===== src/rtl/shot_pkg.sv =====
// shot_pkg: shared state type, coordinate widths and player id for the shot arbiter
package shot_pkg;
  localparam int X_W = 10;
  localparam int Y_W = 9;
  typedef enum logic [1:0] {S_IDLE, S_ADDR, S_CMP, S_DONE} state_t;
  typedef logic player_t;
endpackage


===== src/rtl/shot_arbiter_hit_cmp.sv =====
// hit_cmp: box test of a shot point against one target table entry
module hit_cmp
  import shot_pkg::*;
#(
  parameter int HIT_R = 16
) (
  input  logic [X_W-1:0] sx,
  input  logic [Y_W-1:0] sy,
  input  logic [X_W-1:0] tx,
  input  logic [Y_W-1:0] ty,
  input  logic           alive,
  output logic           hit
);
  logic signed [10:0] dx, dy;
  logic [10:0] ax, ay;
  assign dx = $signed({1'b0, tx}) - $signed({1'b0, sx});
  assign dy = $signed({2'b0, ty}) - $signed({2'b0, sy});
  assign ax = dx[10] ? -dx : dx;
  assign ay = dy[10] ? -dy : dy;
  assign hit = alive && ax <= 11'(HIT_R) && ay <= 11'(HIT_R);
endmodule


===== src/rtl/shot_arbiter.sv =====
// shot_arbiter: round-robin sharing of the target hit-test scan between two guns
module shot_arbiter
  import shot_pkg::*;
#(
  parameter int NUM_TGT = 8,
  parameter int IDX_W   = 3,
  parameter int HIT_R   = 16
) (
  input  logic             clk,
  input  logic             reset,
  input  logic             shot0,
  input  logic [X_W-1:0]   shoot_x0,
  input  logic [Y_W-1:0]   shoot_y0,
  input  logic             shot1,
  input  logic [X_W-1:0]   shoot_x1,
  input  logic [Y_W-1:0]   shoot_y1,
  output logic [IDX_W-1:0] rd_idx,
  input  logic [X_W-1:0]   rd_x,
  input  logic [Y_W-1:0]   rd_y,
  input  logic             rd_alive,
  output logic             kill,
  output logic [IDX_W-1:0] kill_idx,
  output logic             done,
  output logic             done_hit,
  output logic             done_player,
  output logic             busy,
  output logic [1:0]       drop
);
  state_t state;
  logic [1:0] slot_v, shot, grant;
  logic [X_W-1:0] slot_x [2];
  logic [Y_W-1:0] slot_y [2];
  logic [X_W-1:0] shot_x [2];
  logic [Y_W-1:0] shot_y [2];
  logic [X_W-1:0] sx;
  logic [Y_W-1:0] sy;
  logic [IDX_W-1:0] idx;
  player_t last_grant, work_p;
  logic hit, last;
  assign shot = {shot1, shot0};
  assign shot_x[0] = shoot_x0;
  assign shot_x[1] = shoot_x1;
  assign shot_y[0] = shoot_y0;
  assign shot_y[1] = shoot_y1;
  assign grant[1] = state == S_IDLE && slot_v[1] && (!slot_v[0] || last_grant == 1'b0);
  assign grant[0] = state == S_IDLE && slot_v[0] && !grant[1];
  assign last = idx == IDX_W'(NUM_TGT - 1);
  assign busy = state != S_IDLE;
  assign rd_idx = idx;
  hit_cmp #(.HIT_R(HIT_R)) u_cmp (
    .sx(sx), .sy(sy), .tx(rd_x), .ty(rd_y), .alive(rd_alive), .hit(hit)
  );
  // pending slots: a shot loads an empty or just-granted slot, otherwise it is dropped
  always_ff @(posedge clk) begin
    if (reset) begin
      slot_v <= '0;
      drop <= '0;
    end else begin
      for (int i = 0; i < 2; i++) begin
        drop[i] <= shot[i] && slot_v[i] && !grant[i];
        if (shot[i] && (!slot_v[i] || grant[i])) begin
          slot_v[i] <= 1'b1;
          slot_x[i] <= shot_x[i];
          slot_y[i] <= shot_y[i];
        end else if (grant[i]) begin
          slot_v[i] <= 1'b0;
        end
      end
    end
  end
  // scan FSM: grant a slot, alternate address/compare per target, report once
  always_ff @(posedge clk) begin
    if (reset) begin
      state <= S_IDLE;
      last_grant <= 1'b1;
      work_p <= 1'b0;
      sx <= '0;
      sy <= '0;
      idx <= '0;
      done <= 1'b0;
      done_hit <= 1'b0;
      done_player <= 1'b0;
      kill <= 1'b0;
      kill_idx <= '0;
    end else begin
      done <= 1'b0;
      kill <= 1'b0;
      case (state)
        S_IDLE: if (|grant) begin
          work_p <= grant[1];
          last_grant <= grant[1];
          sx <= slot_x[grant[1]];
          sy <= slot_y[grant[1]];
          idx <= '0;
          state <= S_ADDR;
        end
        S_ADDR: state <= S_CMP;
        S_CMP: if (hit || last) begin
          done <= 1'b1;
          done_hit <= hit;
          done_player <= work_p;
          kill <= hit;
          kill_idx <= hit ? idx : kill_idx;
          state <= S_DONE;
        end else begin
          idx <= idx + 1'b1;
          state <= S_ADDR;
        end
        default: state <= S_IDLE;
      endcase
    end
  end
endmodule

===== config.mk =====
export PLATFORM = asap7
export DESIGN_NAME = shot_arbiter
export DESIGN_NICKNAME = d
export VERILOG_FILES = /design/src/rtl/shot_pkg.sv /design/src/rtl/shot_arbiter_hit_cmp.sv /design/src/rtl/shot_arbiter.sv
export SDC_FILE = /design/constraint.sdc
export NUM_CORES = 1
export LEC_CHECK = 0
export CORE_MARGIN = 1
export CORE_UTILIZATION = 65
export CORNER = TC
export CTS_CLUSTER_DIAMETER = 5
export DETAILED_ROUTE_END_ITERATION = 16
export DONT_BUFFER_PORTS = 1
export PLACE_DENSITY = 0.84
export SYNTH_ARGS = -nofsm -noshare
export SYNTH_HDL_FRONTEND = slang
export SYNTH_SLANG_ARGS = --single-unit

===== constraint.sdc =====
# times in ps, capacitances in fF
create_clock -name clk -period 930 [get_ports clk]
set_clock_uncertainty 15 [all_clocks]
set_input_delay 232.5 -clock clk [delete_from_list [all_inputs] [get_ports clk]]
set_output_delay 232.5 -clock clk [all_outputs]
set_load 1 [all_outputs]

# Word level (Yosys, flattened, before mapping)
# Memory sizes are Yosys's and may differ from the RTL's. A register that Yosys moved wholly into a read port is not among the register bits.
# Cells that the tools add are included.
[word_totals]
elab_cells = 80
mem_bits_ro = 0
n_memories = 2
regBits = 18
latch_bits = 0
ramBits = 38
[classes]
add_sub_neg = 5
n_mux = 19
eq_ne = 5
div = 0
bitwise = 3
n_lt_le_gt_ge = 2
n_reduce_logical = 32
n_mul = 0
shift = 0
[memory_table]
columns = ["memory", "depth", "word_bits", "read_ports", "rd_ports_with_merged_regs", "write_ports", "line", "text"]
rows = [
  ["slot_x", 2, 10, 1, 1, 2, "shot_arbiter.sv:31", "logic [X_W-1:0] slot_x [2];"],
  ["slot_y", 2, 9, 1, 1, 2, "shot_arbiter.sv:32", "logic [Y_W-1:0] slot_y [2];"],
]
[ops]
columns = ["op", "count"]
rows = [
  ["$le A11 B5 Y1 const B", 2],
  ["$mux W11", 2],
  ["$neg A11 Y11", 2],
  ["$logic_and A1 B1 Y1", 12],
  ["$mux W1", 11],
  ["$sub A10 B10 Y11", 1],
  ["$sub A9 B9 Y10", 1],
  ["$reduce_bool A2 Y1", 4],
  ["$mux W3", 2],
  ["$pmux W2 S3", 1],
  ["$pmux W3 S2", 1],
  ["$reduce_and A3 Y1", 2],
  ["$logic_not A1 Y1", 4],
  ["$logic_or A1 B1 Y1", 4],
  ["$mux W2", 2],
  ["$reduce_and A2 Y1", 2],
  ["$reduce_or A2 Y1", 2],
  ["$add A3 B1 Y3 const B", 1],
  ["$eq A3 B3 Y1 const B", 1],
  ["$not A1 Y1", 3],
  ["$reduce_or A3 Y1", 1],
  ["$eq A2 B1 Y1 const B", 1],
  ["$eq A2 B2 Y1 const B", 1],
  ["$logic_not A2 Y1", 1],
  ["other kinds (2)", 2],
]

# Depth between registers and ports, before layout
[depth]
ltp_word = 10
mapped_depth = 12

# Modules after synthesis
# From an unflattened synthesis, not the netlist that was laid out.
[hier_totals]
cells_unflattened = 495
area_unflattened_um2 = 63.190
[modules_own_cells]
columns = ["module", "cells_each", "area_each_um2", "n_inst", "seq_area_each_um2"]
rows = [
  ["shot_arbiter", 339, 45.869, 1, 21.870],
  ["hit_cmp", 156, 17.321, 1, 0.000],
]

# Worst setup path before layout
# OpenSTA, ideal clock, no wires.
[synth_timing]
path_type = "input to register"
from = "input rd_x[4]"
to = "register kill_idx[0]"
setup_time_ps = 20.1
path_slack_ps = 292.4
arrival_time_ps = 602.4
path_stages = 12
t_required_ps = 894.9
path_cell_list = "BUFx4f OA211x2 AO21x2 OR3x1 AND2x2 OA21x2 OR3x1 AO32x1 OR5x1 BUFx6f NAND2x1 OA211x2"
[synth_between]
elab_chain_cells = 8
[synth_lines]
columns = ["element", "line", "text"]
rows = [
  ["start: declaration", "shot_arbiter.sv:18", "input logic [X_W-1:0] rd_x,"],
  ["$sub A10 B10 Y11 (*)", "shot_arbiter_hit_cmp.sv:16", "assign dx = $signed({1'b0, tx}) - $signed({1'b0, sx});"],
  ["$neg A11 Y11", "shot_arbiter_hit_cmp.sv:18", "assign ax = dx[10] ? -dx : dx;"],
  ["$mux W11 (*)", "shot_arbiter_hit_cmp.sv:18", ""],
  ["$le A11 B5 Y1 (*)", "shot_arbiter_hit_cmp.sv:20", "assign hit = alive && ax <= 11'(HIT_R) && ay <= 11'(HIT_R);"],
  ["$logic_and A1 B1 Y1 (*) (2 in series)", "shot_arbiter_hit_cmp.sv:20", ""],
  ["$logic_or A1 B1 Y1", "shot_arbiter.sv:98", "S_CMP: if (hit || last) begin"],
  ["$reduce_and A3 Y1 (no source line) (*)", "-", ""],
  ["end signal: assignment", "shot_arbiter.sv:103", "kill_idx <= hit ? idx : kill_idx;"],
  ["end: declaration", "shot_arbiter.sv:22", "output logic [IDX_W-1:0] kill_idx,"],
]
# Mark *: on every way between the ends. The rest lies on a longest branch, timed or not.
# A chain may end at the register's enable or synchronous reset.

# Final worst setup path
[layout_timing]
from = "input rd_x[3]"
to = "register state[1]"
[layout_between]
elab_chain_cells = 9
[layout_lines]
columns = ["element", "line", "text"]
rows = [
  ["$sub A10 B10 Y11 (*)", "shot_arbiter_hit_cmp.sv:16", ""],
  ["$neg A11 Y11", "shot_arbiter_hit_cmp.sv:18", ""],
  ["$mux W11 (*)", "shot_arbiter_hit_cmp.sv:18", ""],
  ["$le A11 B5 Y1 (*)", "shot_arbiter_hit_cmp.sv:20", ""],
  ["$logic_and A1 B1 Y1 (*) (2 in series)", "shot_arbiter_hit_cmp.sv:20", ""],
  ["$logic_or A1 B1 Y1 (*)", "shot_arbiter.sv:98", ""],
  ["$mux W2 (*)", "shot_arbiter.sv:98", ""],
  ["$pmux W2 S3 (*)", "shot_arbiter.sv:88", "case (state)"],
  ["end signal: assignment", "shot_arbiter.sv:95", "state <= S_ADDR;"],
  ["end signal: assignment", "shot_arbiter.sv:97", "S_ADDR: state <= S_CMP;"],
  ["end signal: assignment", "shot_arbiter.sv:104", "state <= S_DONE;"],
  ["end: declaration", "shot_arbiter.sv:29", "state_t state;"],
]
# Marks and branches as above.

==> results.md <==
Run status:
- The flow ran to the end, and the final reports show no timing, DRC or antenna violations.

Routing:
- The pre-antenna-repair detailed-routing pass consisted of 4 iterations.
- For this run, design rule violations remaining after detail routing come to 0.
- The first routing iteration left 89 violations.
- The routed layout has between 3000 and 4000 vias.
- After detailed routing, the average wire length per cell comes to between 2 and 2.5 um.
- The final routed wirelength across all metal layers is 1.044 mm.
- In this run the remaining antenna-violating nets after routing total 0.
- The average via count per standard cell is between 7 and 8.

Timing:
- The relative slew slack is ~45%.
- At the pin with the least slew margin, the transition time is 176.2 ps.
- The final critical path takes up roughly two thirds of the cycle.
- The hold violation total from the final report came to 0.
- Setup repair after global routing left no endpoint under its margin.
- The number of max-slew violations in the final report is 0.
- Setup violations remaining at the end of the flow were counted as 0.
- The shortest period the worst path allows is ~600 ps.
- The total negative setup slack is 0 ps.
- The worst path setup slack after routing is 328.1 ps.
- Based on the critical path, the design can be clocked at up to 1661 MHz.

Synth:
- The share of the yosys chip area belonging to registers is between 30% and 40%.
- For this run, the number of Yosys warnings is 1.
- After synthesis, the mean cell area works out to 0.1355 um2.
- The fraction of the mapped netlist area in simple logic gates is 25.69%.
- The synthesized cell area is slightly above 60 um2.
- The number of register bits inferred by synthesis is 75.
- The gate count of the mapped netlist is roughly 450.
- The main combinational cell family by area after synthesis is compound AO/OA/AOI/OAI gates.
- Synthesis instantiated 38 different standard cells from the library.
- The synthesized netlist devotes approximately 6.3% of its cell area to XOR and XNOR gates.
- Of the total synthesized cell area, the portion taken by full adders, half adders and majority gates is approximately 1.3%.
- Counting every net in the synthesized netlist gives 510.
- Summing the areas of all compound-gate instances in the mapped netlist gives between 20% and 30% of the synthesized area.

Setup path:
- The family with the most delay on the worst path is simple AND/OR/NAND/NOR gates.
- The sum of buffers and inverters on the critical path is 0.
- The critical-path maximum fanout is 14.
- The most critical setup path has its startpoint at rd_x[3].
- The required time reported for the critical path endpoint is approximately 960 ps.
- The most numerous cell on the critical path is OR3x1_ASAP7_75t_R.
- The largest stage delay on the critical path is 97 ps.
- Traced cell by cell, the critical path runs through XOR2x2 > OA211x2 > OR3x1 > AND2x2 > OA21x2 > OR3x1 > AO32x1 > OR5x1 > AND2x4 > AOI21x1.
- The highest-delay cell along the critical path is OR5x1_ASAP7_75t_R.
- In this run the critical register-to-register path is launched from sx[4].
- At the worst endpoint, the arrival time is about 640 ps.
- STA classifies the critical path startpoint as a primary input.
- STA classifies the critical path endpoint as a register.
- The worst setup path category is primary input to register.

Place:
- Including well taps, the total number of placed cells is approximately 500.
- The cell area after placement is 61.21 um2.
- In this run the tool buffered the top-level ports with 0 buffer cells.
- The weighted congestion reported at the end of routability-driven placement is around 0.55.
- Before CTS, the worst setup slack after placement is approximately 260 ps.
- After legalization and detailed placement, the total HPWL measured between 700 and 800 um.

Pwr:
- For this design the static power due to leakage is approximately 49 nW.
- Of the total power, the share spent switching nets is 31.86%.
- The share of total power in the clock network is a little over a fifth.
- The areal power density over the cells is about 4300 nW/um2.
- The peak supply drop is 1.113 mV.
- The analysis attributes to net switching a power of between 0.08 and 0.09 mW.
- The internal cell power is 0.1829 mW.
- The power share of the combinational group is between 30% and 40%.
- The part of the total power dissipated in sequential elements is between 40% and 50%.

Cells and area:
- The post-synthesis to final-layout area growth is 3.289%.
- The summed area of non-filler cells in the final layout is 62.72 um2.
- At the end of the flow, the number of nets in the layout was 502.
- The fraction of final layout cells sized beyond drive strength 1 is about a third.
- Excluding fillers, the count of instances in the completed layout stands at 514.
- The repair_antennas step left the layout with diodes totalling 0.

Hold path:
- The path class of the tightest hold or removal check is register to register.
- The start point of the worst hold path is slot_y[1][1].

Clocking:
- The number of clock buffers added by TritonCTS is 9.
- The clock drives 75 sinks.
- The master cell of the clock root buffer is BUFx2_ASAP7_75t_R.
- Buffers inserted to repair hold after CTS numbered 0.
- TritonCTS built the clock tree.
- The H-tree generated during clock tree synthesis spans 3 levels.
- Clock latency on the worst-skew pair, taken at its later pin, is about 66 ps.
- The post-CTS setup-driven buffer insertion count is 0.
- In this run, post-CTS repair resized a total of 0 instances.
- The clock transition at the registers of the reported paths is about 41 ps.
- The longest clock path from root to sink contains 2 buffers.

Floorplanning:
- The initial core utilization is 66.85%.
- The core region is 90.83 um2.
- The floorplan has 35 rows.
- The y dimension of the die is between 10 and 15 um.
- The floorplan die area is roughly 140 um2.
- The horizontal die dimension is 11.67 um.
- The count of boundary I/O pins is 75.

GRT:
- The first global-routing pass estimated between 1.5 and 2 mm of wire.
- The pin count of the biggest net entering global routing is 39.
- Global routing used a little under a tenth of the available tracks.
- After global routing the overflow that remains totals 0.
- The number of global-route vias before repair is roughly 3700.

Flow run:
- Across the run, the number of max-cap violations was 0.
## kinds of logic (layout without fill, tap and decap cells)
family | Yosys count | count (layout)
DFF | 75 | 75
buffers and inverters | 46 | 42
xor gates and xnor gates | 24 | 24
AOI/OAI and AO/OA | 128 | 128
adders and majority gates | 6 | 6
and+or+nand+nor | 169 | 169
## placed cells by master, fill, tap and decap left out, types with 5 or more instances in the layout
cell type / instances
AO21x1_ASAP7_75t_R: 35
OAI21x1_ASAP7_75t_R: 5
OA222x2_ASAP7_75t_R: 19
MAJx2_ASAP7_75t_R: 6
AND4x1_ASAP7_75t_R: 11
INVx1_ASAP7_75t_R: 26
OA211x2_ASAP7_75t_R: 12
NOR2x1_ASAP7_75t_R: 50
OR2x2_ASAP7_75t_R: 10
NAND2x1_ASAP7_75t_R: 38
XNOR2x2_ASAP7_75t_R: 6
AND3x1_ASAP7_75t_R: 10
XOR2x2_ASAP7_75t_R: 18
OR3x1_ASAP7_75t_R: 13
DFFHQNx1_ASAP7_75t_R: 75
BUFx2_ASAP7_75t_R: 9
OR4x1_ASAP7_75t_R: 6
AND2x2_ASAP7_75t_R: 22
AOI21x1_ASAP7_75t_R: 7
OA21x2_ASAP7_75t_R: 29
## path summary, 6_finish.rpt
| path | to | slack (ps) | cells after the start |
|---|---|---|---|
| setup / recovery | state[1] | 328 | 10 |
| hold / removal | sy[1] | 48 | 2 |
| setup reg to reg | state[1] | 400 | 10 |
| hold reg to reg | sy[1] | 48 | 2 |
## synthesized netlist by cell type
cell type              n  area share [%]
AOI211x1_ASAP7_75t_R   2            0.58
DFFHQNx1_ASAP7_75t_R  75              36
XOR2x2_ASAP7_75t_R    18             4.8
AND3x1_ASAP7_75t_R    10             1.4
AO21x1_ASAP7_75t_R    35             5.0
AO31x2_ASAP7_75t_R     3             1.2
AND2x4_ASAP7_75t_R     1            0.24
OR2x2_ASAP7_75t_R     10             1.4
BUFx2_ASAP7_75t_R     17             2.0
OA211x2_ASAP7_75t_R   12             2.3
AO211x2_ASAP7_75t_R    3             1.2
XNOR2x2_ASAP7_75t_R    6             1.6
OAI21x1_ASAP7_75t_R    5            0.96
AOI221x1_ASAP7_75t_R   1            0.34
AO221x1_ASAP7_75t_R    3            0.72
INVx1_ASAP7_75t_R     26             1.9
OA31x2_ASAP7_75t_R     2            0.72
NOR2x2_ASAP7_75t_R     1            0.24
MAJx2_ASAP7_75t_R      6             1.3
BUFx4f_ASAP7_75t_R     1            0.19
AO32x1_ASAP7_75t_R     1            0.19
OA22x2_ASAP7_75t_R     2            0.48
NOR3x1_ASAP7_75t_R     3            0.79
AND2x2_ASAP7_75t_R    22             3.2
NAND2x1_ASAP7_75t_R   38             5.5
AND4x1_ASAP7_75t_R    11             1.8
OA21x2_ASAP7_75t_R    29             4.9
OAI22x1_ASAP7_75t_R    1            0.24
OA222x2_ASAP7_75t_R   19             5.5
NOR2x1_ASAP7_75t_R    50             7.2
AOI21x1_ASAP7_75t_R    7             1.3
BUFx6f_ASAP7_75t_R     2            0.48
OR3x1_ASAP7_75t_R     13             1.9
NAND3x1_ASAP7_75t_R    2            0.53
NAND2x2_ASAP7_75t_R    1            0.24
OR5x1_ASAP7_75t_R      1            0.19
OR4x1_ASAP7_75t_R      6             1.0
AO21x2_ASAP7_75t_R     3            0.50
## through the flow
step           hold WS, ps  utilization, %  power (mW)
6_report             47.79           69.05      0.2685
5_1_grt              49.36           69.05      0.2761
4_1_cts              48.33           69.05      0.2686
3_5_place_dp         50.70           67.38      0.2134
3_3_place_gp         50.32           67.38      0.2117
2_1_floorplan        49.02               -      0.2087
## registers in the layout (all words and copies together) (netlist names)
name	cells
done	1
done_hit	1
done_player	1
drop	2
kill	1
kill_idx	3
last_grant	1
rd_idx	3
slot_v	2
slot_x	20
slot_y	18
state	2
sx	10
sy	9
work_p	1
## tightest hold or removal path: cells and delay by family (launching register included)
family / cells / cell delay, ps
AOI/OAI and AO/OA: 1 / 25
DFF: 1 / 57
and+or+nand+nor: 1 / 8
## power groups by stage
stage | combinational, mW | sequential (mW) | clock (mW)
2_1_floorplan | 0.0814 | 0.127 | 0
3_3_place_gp | 0.0826 | 0.129 | 0
3_5_place_dp | 0.0840 | 0.129 | 0
4_1_cts | 0.0842 | 0.125 | 0.0592
5_1_grt | 0.0880 | 0.126 | 0.0618
6_report | 0.0843 | 0.125 | 0.0589
## cell type report
class | count | area [um2]
inverters | 26 | 1.137
clock buffers | 10 | 1.094
flip-flops and latches | 75 | 21.87
well taps | 70 | 2.041
fillers | 465 | 28.11
clock inverters | 5 | 0.4228
multi-input cells | 327 | 36.07
repair buffers | 1 | 0.08748
## routing by layer
layer / global-route usage [%] / routed length, um / vias up / part of all wire [%]
M1: - / - / 1575 / -
M2: 20.81 / 402 / 2120 / 39
M3: 17.15 / 452 / 224 / 43
M4: 5.350 / 130 / 50 / 12
M5: 4.010 / 59 / 0 / 5.7
M6: 0 / 0 / 0 / 0
M7: 0 / 0 / - / 0
No activity file was read; power rests on OpenSTA's default activity.
